### src/rtl/mem_bus_pkg.sv
// rtl/mem_bus_pkg.sv - shared types and constants for the memory bus arbiter
package mem_bus_pkg;

  localparam int ADDR_W_DEF = 24;
  localparam int DATA_W_DEF = 16;

  typedef enum logic [1:0] {
    S_IDLE  = 2'd0,
    S_GRANT = 2'd1,
    S_DONE  = 2'd2
  } state_e;

  localparam logic OWNER_CPU = 1'b0;
  localparam logic OWNER_AUX = 1'b1;

  localparam logic [15:0] TIMEOUT_DATA = 16'hFFFF;

endpackage

### src/rtl/bus_watchdog.sv
// rtl/bus_watchdog.sv - cycle counter that flags a transfer stuck waiting for ack
module bus_watchdog #(
  parameter int TIMEOUT = 255
) (
  input  logic i_clk,
  input  logic i_rst_n,
  input  logic i_clr,
  input  logic i_en,
  output logic o_expired
);

  localparam int CW = (TIMEOUT > 0) ? $clog2(TIMEOUT + 1) : 1;
  localparam logic [CW-1:0] LAST = CW'((TIMEOUT > 0) ? TIMEOUT - 1 : 0);

  logic [CW-1:0] r_cnt;
  logic          w_at_last;

  // TIMEOUT of zero disables expiry entirely; the counter still runs harmlessly
  assign w_at_last = (TIMEOUT != 0) && (r_cnt == LAST);
  assign o_expired = w_at_last;

  always_ff @(posedge i_clk or negedge i_rst_n) begin
    if (!i_rst_n) begin
      r_cnt <= '0;
    end else if (i_clr) begin
      r_cnt <= '0;
    end else if (i_en && !w_at_last) begin
      r_cnt <= r_cnt + CW'(1);
    end
  end

endmodule

### src/rtl/mem_bus_arbiter.sv
// rtl/mem_bus_arbiter.sv - two-master arbiter (CPU + aux) for the single memory port
module mem_bus_arbiter
  import mem_bus_pkg::*;
#(
  parameter int ADDR_W       = ADDR_W_DEF,
  parameter int DATA_W       = DATA_W_DEF,
  parameter int STARVE_LIMIT = 4,
  parameter int TIMEOUT      = 255
) (
  input  logic              i_clk,
  input  logic              i_rst_n,
  input  logic              i_cpu_load,
  input  logic              i_cpu_store,
  input  logic [ADDR_W-1:0] i_cpu_addr,
  input  logic [DATA_W-1:0] i_cpu_wdata,
  output logic [DATA_W-1:0] o_cpu_rdata,
  output logic              o_cpu_ready,
  input  logic              i_aux_req,
  input  logic              i_aux_we,
  input  logic [ADDR_W-1:0] i_aux_addr,
  input  logic [DATA_W-1:0] i_aux_wdata,
  output logic [DATA_W-1:0] o_aux_rdata,
  output logic              o_aux_ready,
  output logic              o_aux_err,
  output logic              o_mem_req,
  output logic              o_mem_we,
  output logic [ADDR_W-1:0] o_mem_addr,
  output logic [DATA_W-1:0] o_mem_wdata,
  input  logic [DATA_W-1:0] i_mem_rdata,
  input  logic              i_mem_ack,
  output logic              o_owner,
  output logic              o_busy,
  output logic              o_timeout_flag
);

  localparam int SW = (STARVE_LIMIT > 0) ? $clog2(STARVE_LIMIT + 1) : 1;
  localparam logic [SW-1:0] STARVE_MAX = SW'(STARVE_LIMIT);

  state_e            r_state;
  logic              r_mem_req;
  logic              r_mem_we;
  logic [ADDR_W-1:0] r_mem_addr;
  logic [DATA_W-1:0] r_mem_wdata;
  logic [DATA_W-1:0] r_cpu_rdata;
  logic [DATA_W-1:0] r_aux_rdata;
  logic              r_cpu_ready;
  logic              r_aux_ready;
  logic              r_aux_err;
  logic              r_owner;
  logic              r_timeout_flag;
  logic [SW-1:0]     r_starve_cnt;

  logic w_cpu_rq;
  logic w_any_rq;
  logic w_grant_aux;
  logic w_wd_clr;
  logic w_wd_en;
  logic w_wd_expired;

  assign w_cpu_rq    = i_cpu_load | i_cpu_store;
  assign w_any_rq    = w_cpu_rq | i_aux_req;
  // Aux wins when it is alone, or when the CPU has used up its starvation budget
  assign w_grant_aux = i_aux_req & (~w_cpu_rq | (r_starve_cnt == STARVE_MAX));

  assign w_wd_clr = (r_state != S_GRANT);
  assign w_wd_en  = (r_state == S_GRANT) && !i_mem_ack;

  bus_watchdog #(
    .TIMEOUT(TIMEOUT)
  ) u_watchdog (
    .i_clk    (i_clk),
    .i_rst_n  (i_rst_n),
    .i_clr    (w_wd_clr),
    .i_en     (w_wd_en),
    .o_expired(w_wd_expired)
  );

  always_ff @(posedge i_clk or negedge i_rst_n) begin
    if (!i_rst_n) begin
      r_state        <= S_IDLE;
      r_mem_req      <= 1'b0;
      r_mem_we       <= 1'b0;
      r_mem_addr     <= '0;
      r_mem_wdata    <= '0;
      r_cpu_rdata    <= '0;
      r_aux_rdata    <= '0;
      r_cpu_ready    <= 1'b0;
      r_aux_ready    <= 1'b0;
      r_aux_err      <= 1'b0;
      r_owner        <= OWNER_CPU;
      r_timeout_flag <= 1'b0;
      r_starve_cnt   <= '0;
    end else begin
      case (r_state)
        S_IDLE: begin
          if (w_any_rq) begin
            r_mem_req <= 1'b1;
            r_state   <= S_GRANT;
            if (w_grant_aux) begin
              r_owner      <= OWNER_AUX;
              r_mem_we     <= i_aux_we;
              r_mem_addr   <= i_aux_addr;
              r_mem_wdata  <= i_aux_wdata;
              r_starve_cnt <= '0;
            end else begin
              r_owner     <= OWNER_CPU;
              r_mem_we    <= i_cpu_store;
              r_mem_addr  <= i_cpu_addr;
              r_mem_wdata <= i_cpu_wdata;
              if (!i_aux_req) begin
                r_starve_cnt <= '0;
              end else if (r_starve_cnt != STARVE_MAX) begin
                r_starve_cnt <= r_starve_cnt + SW'(1);
              end
            end
          end
        end

        S_GRANT: begin
          if (i_mem_ack) begin
            r_mem_req   <= 1'b0;
            r_state     <= S_DONE;
            r_cpu_ready <= (r_owner == OWNER_CPU);
            r_aux_ready <= (r_owner == OWNER_AUX);
            if (!r_mem_we) begin
              if (r_owner == OWNER_AUX) r_aux_rdata <= i_mem_rdata;
              else                      r_cpu_rdata <= i_mem_rdata;
            end
          end else if (w_wd_expired) begin
            // Abort: the owner still gets its completion pulse, flagged as failed
            r_mem_req      <= 1'b0;
            r_state        <= S_DONE;
            r_timeout_flag <= 1'b1;
            r_cpu_ready    <= (r_owner == OWNER_CPU);
            r_aux_ready    <= (r_owner == OWNER_AUX);
            r_aux_err      <= (r_owner == OWNER_AUX);
            if (r_owner == OWNER_AUX) r_aux_rdata <= DATA_W'(TIMEOUT_DATA);
            else                      r_cpu_rdata <= DATA_W'(TIMEOUT_DATA);
          end
        end

        S_DONE: begin
          r_cpu_ready <= 1'b0;
          r_aux_ready <= 1'b0;
          r_aux_err   <= 1'b0;
          r_state     <= S_IDLE;
        end

        default: begin
          r_mem_req   <= 1'b0;
          r_cpu_ready <= 1'b0;
          r_aux_ready <= 1'b0;
          r_aux_err   <= 1'b0;
          r_state     <= S_IDLE;
        end
      endcase
    end
  end

  assign o_cpu_rdata    = r_cpu_rdata;
  assign o_cpu_ready    = r_cpu_ready;
  assign o_aux_rdata    = r_aux_rdata;
  assign o_aux_ready    = r_aux_ready;
  assign o_aux_err      = r_aux_err;
  assign o_mem_req      = r_mem_req;
  assign o_mem_we       = r_mem_we;
  assign o_mem_addr     = r_mem_addr;
  assign o_mem_wdata    = r_mem_wdata;
  assign o_owner        = r_owner;
  assign o_busy         = (r_state != S_IDLE);
  assign o_timeout_flag = r_timeout_flag;

endmodule

### config.mk
export PLATFORM = asap7
export DESIGN_NAME = mem_bus_arbiter
export DESIGN_NICKNAME = d
export VERILOG_FILES = /design/src/rtl/mem_bus_pkg.sv /design/src/rtl/bus_watchdog.sv /design/src/rtl/mem_bus_arbiter.sv
export SDC_FILE = /design/constraint.sdc
export NUM_CORES = 1
export LEC_CHECK = 0
export ABC_AREA = 1
export BUFFER_PORTS_ARGS = -buffer_cell BUFx2_ASAP7_75t_R
export CORE_MARGIN = 3
export CORE_UTILIZATION = 53
export CORNER = TC
export CTS_CLUSTER_DIAMETER = 25
export DETAILED_ROUTE_END_ITERATION = 6
export PLACE_DENSITY_LB_ADDON = 0.15
export SETUP_SLACK_MARGIN = 30.0
export SLEW_MARGIN = 20
export SYNTH_ARGS = -nofsm -noshare
export SYNTH_HDL_FRONTEND = slang
export SYNTH_SLANG_ARGS = --single-unit
export TNS_END_PERCENT = 20
### constraint.sdc
# times in ps, capacitances in fF
create_clock -name i_clk -period 480 [get_ports i_clk]
set_input_delay 48 -clock i_clk [delete_from_list [all_inputs] [get_ports i_clk]]
set_output_delay 48 -clock i_clk [all_outputs]
set_load 5 [all_outputs]
==> impl_metrics.json, run 1 <==
{
  "grt_pass1_vias": 5861,
  "cts_max_path_buffers": 2,
  "rsz0062_at_grt": "false",
  "cap_violations": 0,
  "critPathBufInv": 3,
  "path_clk_slew_ps": 27,
  "rows": 45,
  "synth_area_leader_cell": "DFFASRHQNx1",
  "drcViolationCount": 0,
  "fin_nets": 1013,
  "cts_tree": "built",
  "worst-setup-path-type": "flip-flop to flip-flop",
  "status": "finished, final reports clean",
  "fmax_mhz": 2800,
  "pre_cts_ws_ps": 143,
  "fillers": 759,
  "synth-main-ff-cell": "DFFASRHQNx1",
  "critical_path.cell_chain": "INVx1, NOR2x1, AO21x1, NAND2x2, INVx3, NAND2x1, AOI21x1, BUFx2",
  "avgSynthCellArea_um2": 0.141,
  "tightest_slew_ps": 214,
  "grt_first_pass_wirelength_mm": 3.15,
  "synth_area_leaders": "DFFASRHQNx1 42%, AOI21x1 16%, NAND2x1 6.1%, NOR2x2 5.9%, AND2x2 5.0%",
  "clockRootBuffer": "BUFx4",
  "antenna_cells": 0,
  "placed_area_um2": 99.1,
  "fin_ws_ps": 122,
  "synthArstFlopShare_pct": 100,
  "synth_cells": 583,
  "min_period_ps": 358,
  "critPathTopFamily": "buffers and inverters",
  "ys_top_cells_by_count": "116 x AOI21x1, 94 x INVx1, 92 x DFFASRHQNx1",
  "syn-cell-area_um2": 82.2,
  "area_growth_pct": 28.9,
  "worstSkewPairLatency_ps": 65,
  "netlist.area_leader.share_pct": 42.4,
  "period_share_pct": 74.5,
  "die_w_um": 18.5,
  "yosysWarnings": 1,
  "drtPass1Iterations": 3,
  "p_per_area_nw_per_um2": 13400,
  "die_h_um": 18.5,
  "vias": 6054,
  "hold_class": "input port to flip-flop",
  "tns_ps": 0,
  "crit_required_ps": 542,
  "finalNonFillerCells": 1005,
  "wirelength_mm": 2.10,
  "slew_headroom_pct": 33.0,
  "grt_use_total_pct": 7.27,
  "fin_skew_ps": 4.52,
  "dp_cells": 923,
  "tritoncts.num_buffers": 9,
  "post-cts-setup-buffer-count": 0,
  "cpMaxStageDelayCell": "INVx3",
  "start_util_pct": 54.4,
  "cts.hold.buffers_added": 25,
  "worstPathArrival_ps": 419,
  "setup.worst_path.start_class": "flip-flop",
  "crit_fanout": 42,
  "dieArea_um2": 340,
  "leakage_nw": 72.2,
  "wl_per_cell_um": 2.08,
  "grt.overflow.total": 0,
  "ys_ff_latch": 92,
  "avgViaCountPerCell": 6.02,
  "io_buffers": 182,
  "ant_nets": 0,
  "ys_seq_area_share_pct": 42.4,
  "place.gp.congestion": 0.552,
  "core-area_um2": 151,
  "ctsHtreeMaxLevel": 3,
  "final-setup-viol-count": 0,
  "grt_max_degree": 66,
  "io-pin-count": 183,
  "finalHoldViolCount": 0,
  "endpoint_kind": "flip-flop",
  "cp_slowest_stage_delay_ps": 81,
  "dp_hpwl_mm": 1.66,
  "post_synth_num_cell_types": 29,
  "ctsResizeCount": 0,
  "yosysMostFrequentCell": "AOI21x1",
  "first_iter_violations": 149,
  "cts.sinks": 92,
  "layout-drive-gt1-share_pct": 42.6,
  "final_max_slew_viol_count": 0,
  "peakVddDrop_mv": 3.65,
  "design_area_um2": 106
}
area by class of cell:
| type | count | area, um^2 | area share, % |
|---|---|---|---|
| clock buffer | 14 | 1.78 | 1.68 |
| clock inverter | 2 | 0.146 | 0.138 |
| inverter | 100 | 4.55 | 4.30 |
| multi-input combinational | 359 | 39.0 | 36.9 |
| sequential | 92 | 34.9 | 32.9 |
| tap | 90 | 2.62 | 2.48 |
| tie | 92 | 4.02 | 3.80 |
| timing repair buffer | 256 | 18.9 | 17.8 |
path summary, 6_finish.rpt:
check | startpoint | end | slack [ps] | depth (start not counted)
setup reg to reg | r_starve_cnt[0]$_DFFE_PN0P_ | o_mem_wdata[2]$_DFFE_PN0P_ | 122 | 8
hold reg to reg | o_aux_ready$_DFFE_PN0P_ | o_aux_ready$_DFFE_PN0P_ | 58 | 1
setup / recovery | r_starve_cnt[0]$_DFFE_PN0P_ | o_mem_wdata[2]$_DFFE_PN0P_ | 122 | 8
hold / removal | i_aux_addr[6] | o_mem_addr[6]$_DFFE_PN0P_ | 3 | 3
min in group asynchronous | i_rst_n | o_aux_rdata[9]$_DFFE_PN0P_ | 10 | 1
max in group asynchronous | i_rst_n | r_starve_cnt[1]$_DFFE_PN0P_ | 339 | 2
kinds of logic (layout without fill, tap and decap cells):
| group | Yosys count | count (layout) | share of synthesized area (%) |
|---|---|---|---|
| other | 1 | 92 | 0.0532 |
| xor gates and xnor gates | 5 | 5 | 0.976 |
| AOI/OAI and AO/OA | 139 | 139 | 19.6 |
| and+or+nand+nor | 215 | 215 | 26.9 |
| buffers and inverters | 131 | 372 | 9.99 |
| DFF | 92 | 92 | 42.4 |
where the power goes:
group          internal, W  switching (W)
registers         0.000372      0.0000542
logic             0.000315       0.000530
clock network    0.0000706      0.0000764
layer usage:
metal	routed length (um)	part of all wire, %	track usage [%]	vias up
M1	-	-	-	2334
M2	618	29	12.6	3235
M3	917	44	12.9	377
M4	376	18	6.43	108
M5	183	8.7	4.34	0
M6	0	0	0	0
M7	0	0	0	-
through the flow:
stage                     util (%)  total power (W)  hold WS (ps)
final                         70.2          0.00142          2.92
after global routing          70.2          0.00147         0.273
after floorplan                  -          0.00109          26.8
after CTS                     68.2          0.00141        0.0730
after global placement        65.7          0.00124          58.8
after detailed placement      65.7          0.00125          59.8
cell usage in the layout, fill, tap and decap left out:
cell type / Yosys / final
AND2x2: 47 / 47
AND3x1: 3 / 3
AO21x1: 7 / 7
AOI211x1: 1 / 1
AOI21x1: 116 / 116
BUFx10: 0 / 3
BUFx2: 13 / 248
BUFx3: 4 / 8
BUFx4: 0 / 9
BUFx6f: 5 / 1
BUFx8: 0 / 1
DFFASRHQNx1: 92 / 92
INVx1: 94 / 94
INVx2: 2 / 2
INVx3: 3 / 5
INVx5: 1 / 1
NAND2x1: 57 / 57
NAND2x2: 5 / 5
NAND3x1: 5 / 5
NAND3x2: 2 / 2
NOR2x1: 46 / 46
NOR2x2: 33 / 33
OA21x2: 3 / 3
OAI21x1: 8 / 8
OAI22x1: 4 / 4
OR2x2: 7 / 7
OR2x4: 10 / 10
TIEHIx1: 1 / 92
XNOR2x2: 2 / 2
XOR2x2: 3 / 3
flip-flops by register name, summed over array words and instances, names as in the netlist, 2 cells and up:
name and count:
o_cpu_rdata 16, o_mem_wdata 16, u_watchdog.r_cnt 8, r_state 2
o_aux_rdata 16, o_mem_addr 24, r_starve_cnt 3
worst reg2reg max path, delay by kind of cell (launching register included):
family                 cells  stage delay [ps]
and+or+nand+nor            3              108
AOI/OAI and AO/OA          2               49
buffers and inverters      3              129
DFF                        1               69
Power figures use the tool's default switching activity.
==> inputs of run 2 (changes only) <==
--- a/config.mk
+++ b/config.mk
@@ -5,10 +5,10 @@
 export SDC_FILE = /design/constraint.sdc
 export NUM_CORES = 1
 export LEC_CHECK = 0
-export ABC_AREA = 1
+export ABC_AREA = 0
 export BUFFER_PORTS_ARGS = -buffer_cell BUFx2_ASAP7_75t_R
 export CORE_MARGIN = 3
-export CORE_UTILIZATION = 53
+export CORE_UTILIZATION = 48
 export CORNER = TC
 export CTS_CLUSTER_DIAMETER = 25
 export DETAILED_ROUTE_END_ITERATION = 6
==> constraint.sdc (replaced) <==
# times in ps, capacitances in fF
create_clock -name i_clk -period 295 [get_ports i_clk]
set_input_delay 29.5 -clock i_clk [delete_from_list [all_inputs] [get_ports i_clk]]
set_output_delay 29.5 -clock i_clk [all_outputs]
set_load 5 [all_outputs]
==> impl_metrics.json, run 2 <==
{
  "post_synth_num_cell_types": 27,
  "antenna_cells": 0,
  "critPathBufInv": 1,
  "grt_use_total_pct": 7.12,
  "vias": 6003,
  "tritoncts.num_buffers": 9,
  "fin_ws_ps": 16.5,
  "status": "finished, final reports clean",
  "p_per_area_nw_per_um2": 19300,
  "fin_skew_ps": 4.93,
  "endpoint_kind": "flip-flop",
  "wl_m3_um": 845,
  "critPathTopFamily": "simple AND/OR/NAND/NOR gates",
  "worstSetupStartpoint": "r_state[1]$_DFFE_PN0P_",
  "die_w_um": 18.4,
  "core-area_um2": 150,
  "synth_area_leader_cell": "DFFASRHQNx1",
  "final_common_cell": "BUFx2",
  "grt_pass1_vias": 5640,
  "crit_required_ps": 339,
  "ctsHtreeMaxLevel": 3,
  "dr_wl_m4_um": 366,
  "wirelength_mm": 2.06,
  "worstSkewPairLatency_ps": 65,
  "drtPass1Iterations": 4,
  "peakVddDrop_mv": 5.77,
  "period_share_pct": 94.4,
  "dp_hpwl_mm": 1.61,
  "synth-main-ff-cell": "DFFASRHQNx1",
  "area_growth_pct": 34.5,
  "critical_path.cell_chain": "AND2x2, OAI21x1, BUFx10, NOR2x1, AOI221x1",
  "placed_area_um2": 93.0,
  "fmax_mhz": 3590,
  "leakage_nw": 66.9,
  "final_max_slew_viol_count": 0,
  "ys_ff_latch": 92,
  "final_cell_mix": "242 x BUFx2, 134 x INVx1, 92 x DFFASRHQNx1, 92 x TIEHIx1, 64 x NOR2x1",
  "synth_cells": 517,
  "yosysMostFrequentCell": "INVx1",
  "cts_max_path_buffers": 2,
  "cap_violations": 0,
  "grt_first_pass_wirelength_mm": 3.10,
  "clockRootBuffer": "BUFx4",
  "reg2reg_slack_ps": 17,
  "m2Wirelength_um": 678,
  "layout-drive-gt1-share_pct": 36.6,
  "ant_nets": 0,
  "pre_cts_ws_ps": 25.3,
  "path_clk_slew_ps": 29,
  "hold_ws_ps": 3.27,
  "avgViaCountPerCell": 6.37,
  "avgSynthCellArea_um2": 0.144,
  "first_iter_violations": 132,
  "synth_area_leaders": "DFFASRHQNx1 47%, AOI221x1 11%, INVx1 7.9%, NOR2x1 7.5%, AOI22x1 6.3%",
  "fin_nets": 951,
  "cp_slowest_stage_delay_ps": 63,
  "cts_tree": "built",
  "netlist.area_leader.share_pct": 47.0,
  "cpMaxStageDelayCell": "DFFASRHQNx1",
  "final-setup-viol-count": 0,
  "wl_per_cell_um": 2.18,
  "cts.sinks": 92,
  "rsz0062_at_grt": "true",
  "setup.worst_path.start_class": "flip-flop",
  "largest_reg_flops": 24,
  "dieArea_um2": 340,
  "synthArstFlopShare_pct": 100,
  "crit_fanout": 72,
  "r2r_end": "o_mem_addr[20]$_DFFE_PN0P_",
  "die_h_um": 18.4,
  "fillers": 784,
  "ys_seq_area_share_pct": 47.0,
  "cp-endpoint": "o_mem_addr[20]$_DFFE_PN0P_",
  "worst-setup-path-type": "flip-flop to flip-flop",
  "grt_max_degree": 73,
  "io_buffers": 182,
  "drcViolationCount": 0,
  "start_util_pct": 49.4,
  "r2r-start": "r_state[1]$_DFFE_PN0P_",
  "rr_worst_depth": 5,
  "path_depth": 5,
  "finalHoldViolCount": 0,
  "hold_class": "input port to flip-flop",
  "slew_headroom_pct": 42.2,
  "place.gp.congestion": 0.548,
  "syn-cell-area_um2": 74.3,
  "io-pin-count": 183,
  "min_period_ps": 278,
  "grt.overflow.total": 0,
  "tightest_slew_ps": 185,
  "yosysWarnings": 1,
  "design_area_um2": 99.9,
  "ys_top_cells_by_count": "134 x INVx1, 92 x DFFASRHQNx1, 64 x NOR2x1",
  "rows": 45,
  "worstPathArrival_ps": 323
}
-- run 2: cells by family after synthesis --
family                 Yosys count  share of synthesized area [%]
flip-flops                      92                           47.0
XOR/XNOR                         4                          0.864
buffers and inverters          176                           12.7
AND/OR/NAND/NOR                144                           18.0
other                            1                         0.0589
AO/OA/AOI/OAI                  100                           21.3
-- run 2: metrics by stage --
step                utilization, %  total power (W)  instances  TNS, ps
floorplan                        -          0.00142        608    -24.0
global placement              61.9          0.00169        861        0
detailed placement            61.9          0.00170        861        0
CTS                           66.1          0.00193        939        0
global route                  66.5          0.00200        943        0
finish                        66.5          0.00192        943        0
-- run 2: worst min-delay path by stage --
| stage | start | endpoint | slack, ps | cells past startpoint |
|---|---|---|---|---|
| floorplan | i_rst_n | o_aux_err$_DFFE_PN0P_ | 8 | 0 |
| global placement | i_rst_n | o_mem_addr[1]$_DFFE_PN0P_ | 48 | 1 |
| detailed placement | i_rst_n | o_mem_addr[0]$_DFFE_PN0P_ | 48 | 1 |
| CTS | i_cpu_wdata[2] | o_mem_wdata[2]$_DFFE_PN0P_ | 2 | 4 |
| global route | i_mem_rdata[1] | o_aux_rdata[1]$_DFFE_PN0P_ | 0.1 | 4 |
| finish | i_cpu_wdata[2] | o_mem_wdata[2]$_DFFE_PN0P_ | 3 | 4 |
-- run 2: layout make-up --
type	instances	area [um^2]	share of cell area [%]
Inverter	134	5.86	5.87
Clock buffer	12	1.50	1.50
Tie cell	92	4.02	4.03
Clock inverter	4	0.350	0.350
Sequential cell	92	34.9	34.9
Tap cell	90	2.62	2.63
Multi-Input combinational cell	248	29.9	30.0
Timing Repair Buffer	271	20.7	20.7
-- run 2: where the power goes --
group	internal (W)	switching, W
registers	0.000579	0.000115
logic	0.000356	0.000646
clock network	0.000101	0.000126
total	0.00104	0.000886
-- run 2: layer usage --
metal / part of all wire, % / vias to the layer above / GRT usage [%]
M5: 8.2 / 0 / 3.70
M3: 41 / 463 / 11.8
M1: - / 2293 / -
M2: 33 / 3146 / 14.3
M4: 18 / 101 / 5.67
M7: 0 / - / 0
M6: 0 / 0 / 0
-- run 2: repair_timing --
action / in CTS / in global routing
setup buffers: 2 / 1
resized for setup: 0 / 8
endpoints found under the hold margin: 110 / 1
cloned: 0 / 2
pin swaps: 1 / 7
hold buffers: 60 / 1
setup endpoints to repair: 31 / 47
-- run 2: worst register-to-register path, delay by kind of cell, from the launching register on --
kind                   cells  stage delay [ps]
buffers and inverters      1               36
AND/OR/NAND/NOR            2              124
flip-flops                 1               63
AO/OA/AOI/OAI              2               35
==> inputs of run 3 (changes only) <==
--- a/config.mk
+++ b/config.mk
@@ -6,12 +6,12 @@
 export NUM_CORES = 1
 export LEC_CHECK = 0
 export ABC_AREA = 0
-export BUFFER_PORTS_ARGS = -buffer_cell BUFx2_ASAP7_75t_R
 export CORE_MARGIN = 3
-export CORE_UTILIZATION = 48
+export CORE_UTILIZATION = 53
 export CORNER = TC
 export CTS_CLUSTER_DIAMETER = 25
 export DETAILED_ROUTE_END_ITERATION = 6
+export DONT_BUFFER_PORTS = 1
 export PLACE_DENSITY_LB_ADDON = 0.15
 export SETUP_SLACK_MARGIN = 30.0
 export SLEW_MARGIN = 20
==> impl_metrics.json, run 3 (same netlist as run 2, synthesis figures left out) <==
{
  "fin_ws_ps": 32.7,
  "cts.sinks": 92,
  "finalNonFillerCells": 894,
  "final_cell_mix": "192 x BUFx2, 134 x INVx1, 92 x DFFASRHQNx1, 92 x TIEHIx1, 64 x NOR2x1",
  "core-area_um2": 133,
  "layout-drive-gt1-share_pct": 33.1,
  "leakage_nw": 64.7,
  "reg2reg_slack_ps": 33,
  "finalHoldViolCount": 0,
  "final_max_slew_viol_count": 0,
  "placed_area_um2": 79.6,
  "tns_ps": 0,
  "dp_hpwl_mm": 1.52,
  "grt_first_pass_wirelength_mm": 3.10,
  "drtPass1Iterations": 2,
  "cts_max_path_buffers": 2,
  "crit_fanout": 16,
  "critical_path.cell_chain": "OR4x1, OR5x1, AO21x1, BUFx10, AOI22x1",
  "io_buffers": 0,
  "grt_max_degree": 60,
  "endpoint_kind": "flip-flop",
  "tritoncts.num_buffers": 9,
  "peakVddDrop_mv": 7.94,
  "tightest_slew_ps": 140,
  "final_common_cell": "BUFx2",
  "wl_m3_mm": 1.03,
  "start_util_pct": 55.6,
  "fin_nets": 908,
  "worstPathArrival_ps": 308,
  "slew_headroom_pct": 56.1,
  "pre_cts_ws_ps": 27.5,
  "worst-setup-path-type": "flip-flop to flip-flop",
  "antenna_cells": 0,
  "critPathTopFamily": "simple AND/OR/NAND/NOR gates",
  "setup.worst_path.start_class": "flip-flop",
  "regArea_um2": 34.9,
  "grt_use_total_pct": 7.72,
  "grt_pass1_vias": 5398,
  "io-pin-count": 183,
  "cts_tree": "built",
  "dp_cells": 674,
  "critPathBufInv": 1,
  "vias": 6303,
  "design_area_um2": 96.9,
  "wirelength_mm": 2.27,
  "ctsHtreeMaxLevel": 3,
  "fin_skew_ps": 4.39,
  "cpMaxStageDelayCell": "DFFASRHQNx1",
  "rows": 42,
  "min_period_ps": 262,
  "cap_violations": 0,
  "avgViaCountPerCell": 7.05,
  "clockRootBuffer": "BUFx4",
  "ant_nets": 0,
  "period_share_pct": 88.9,
  "place.gp.congestion": 0.551,
  "fillers": 570,
  "rsz0062_at_grt": "true",
  "largest_reg_flops": 24,
  "area_growth_pct": 30.6,
  "p_per_area_nw_per_um2": 19700,
  "die_h_um": 17.8,
  "m2Wirelength_um": 679,
  "grt.overflow.total": 0,
  "worstSkewPairLatency_ps": 66,
  "final_util_pct": 72.6,
  "multi_input_area_um2": 30.0,
  "crit_required_ps": 341,
  "fmax_mhz": 3810,
  "cp_slowest_stage_delay_ps": 65,
  "final-setup-viol-count": 0,
  "first_iter_violations": 102,
  "die_w_um": 17.8,
  "drcViolationCount": 0,
  "wl_per_cell_um": 2.54,
  "dieArea_um2": 318,
  "path_clk_slew_ps": 27,
  "dr_wl_m4_um": 344,
  "hold_class": "input port to flip-flop",
  "status": "finished, final reports clean"
}
[run 3: changes by cell type in the layout (fill, tap and decap cells not counted), sizes merged]
cell  previous run  this run
BUF            283       242
INV            138       136
[run 3: final cells by class]
class,count,share of cell area [%]
Clock buffer,14,1.77
Clock inverter,2,0.180
Inverter,134,6.05
Multi-Input combinational cell,248,30.9
Sequential cell,92,36.0
Tap cell,84,2.53
Tie cell,92,4.15
Timing Repair Buffer,228,18.4
[run 3: worst paths after layout]
kind,depth (start not counted),end,start
min in group asynchronous,4,o_aux_rdata[8]$_DFFE_PN0P_,i_rst_n
worst max register to register,5,o_cpu_rdata[7]$_DFFE_PN0P_,u_watchdog.r_cnt[4]$_DFFE_PN0P_
max in group asynchronous,5,o_mem_wdata[10]$_DFFE_PN0P_,i_rst_n
worst max-delay path,5,o_cpu_rdata[7]$_DFFE_PN0P_,u_watchdog.r_cnt[4]$_DFFE_PN0P_
worst min-delay path,4,o_mem_addr[19]$_DFFE_PN0P_,i_cpu_addr[19]
worst min register to register,1,o_cpu_rdata[9]$_DFFE_PN0P_,o_cpu_rdata[9]$_DFFE_PN0P_
[run 3: power by group]
group | leakage, nW | internal (W) | switching [W] | total, W
sequential | 16.9 | 0.000580 | 0.000115 | 0.000695
combinational | 45.4 | 0.000328 | 0.000653 | 0.000981
clock | 2.37 | 0.000110 | 0.000123 | 0.000233
total | 64.7 | 0.00102 | 0.000891 | 0.00191
[run 3: what timing repair did]
item                                    in CTS  in global routing
cloned                                       0                  2
pin swaps                                    0                  1
hold buffers                               140                 52
endpoints found under the setup margin       1                 49
setup buffers                                0                 10
hold endpoints to repair                   175                 36
[run 3: worst min-delay path, stage by stage]
cell and delay (ps):
BUFx2 16, NOR2x1 10, BUFx2 17, AOI221x1 13
[run 3: layer usage]
layer	part of all wire, %	global-route usage (%)	vias up
M2	30	15.4	3367
M4	15	3.95	140
M7	0	0	-
M5	9.6	4.83	12
M3	45	14.1	565
M1	-	-	2207
M6	0	0	12
[run 3: stage by stage]
stage	power (W)	hold WS (ps)
after floorplan	0.00142	8.34
final	0.00191	2.09
after detailed placement	0.00153	11.6
after global placement	0.00152	11.5
after CTS	0.00185	-28.8
after global routing	0.00198	0.0502
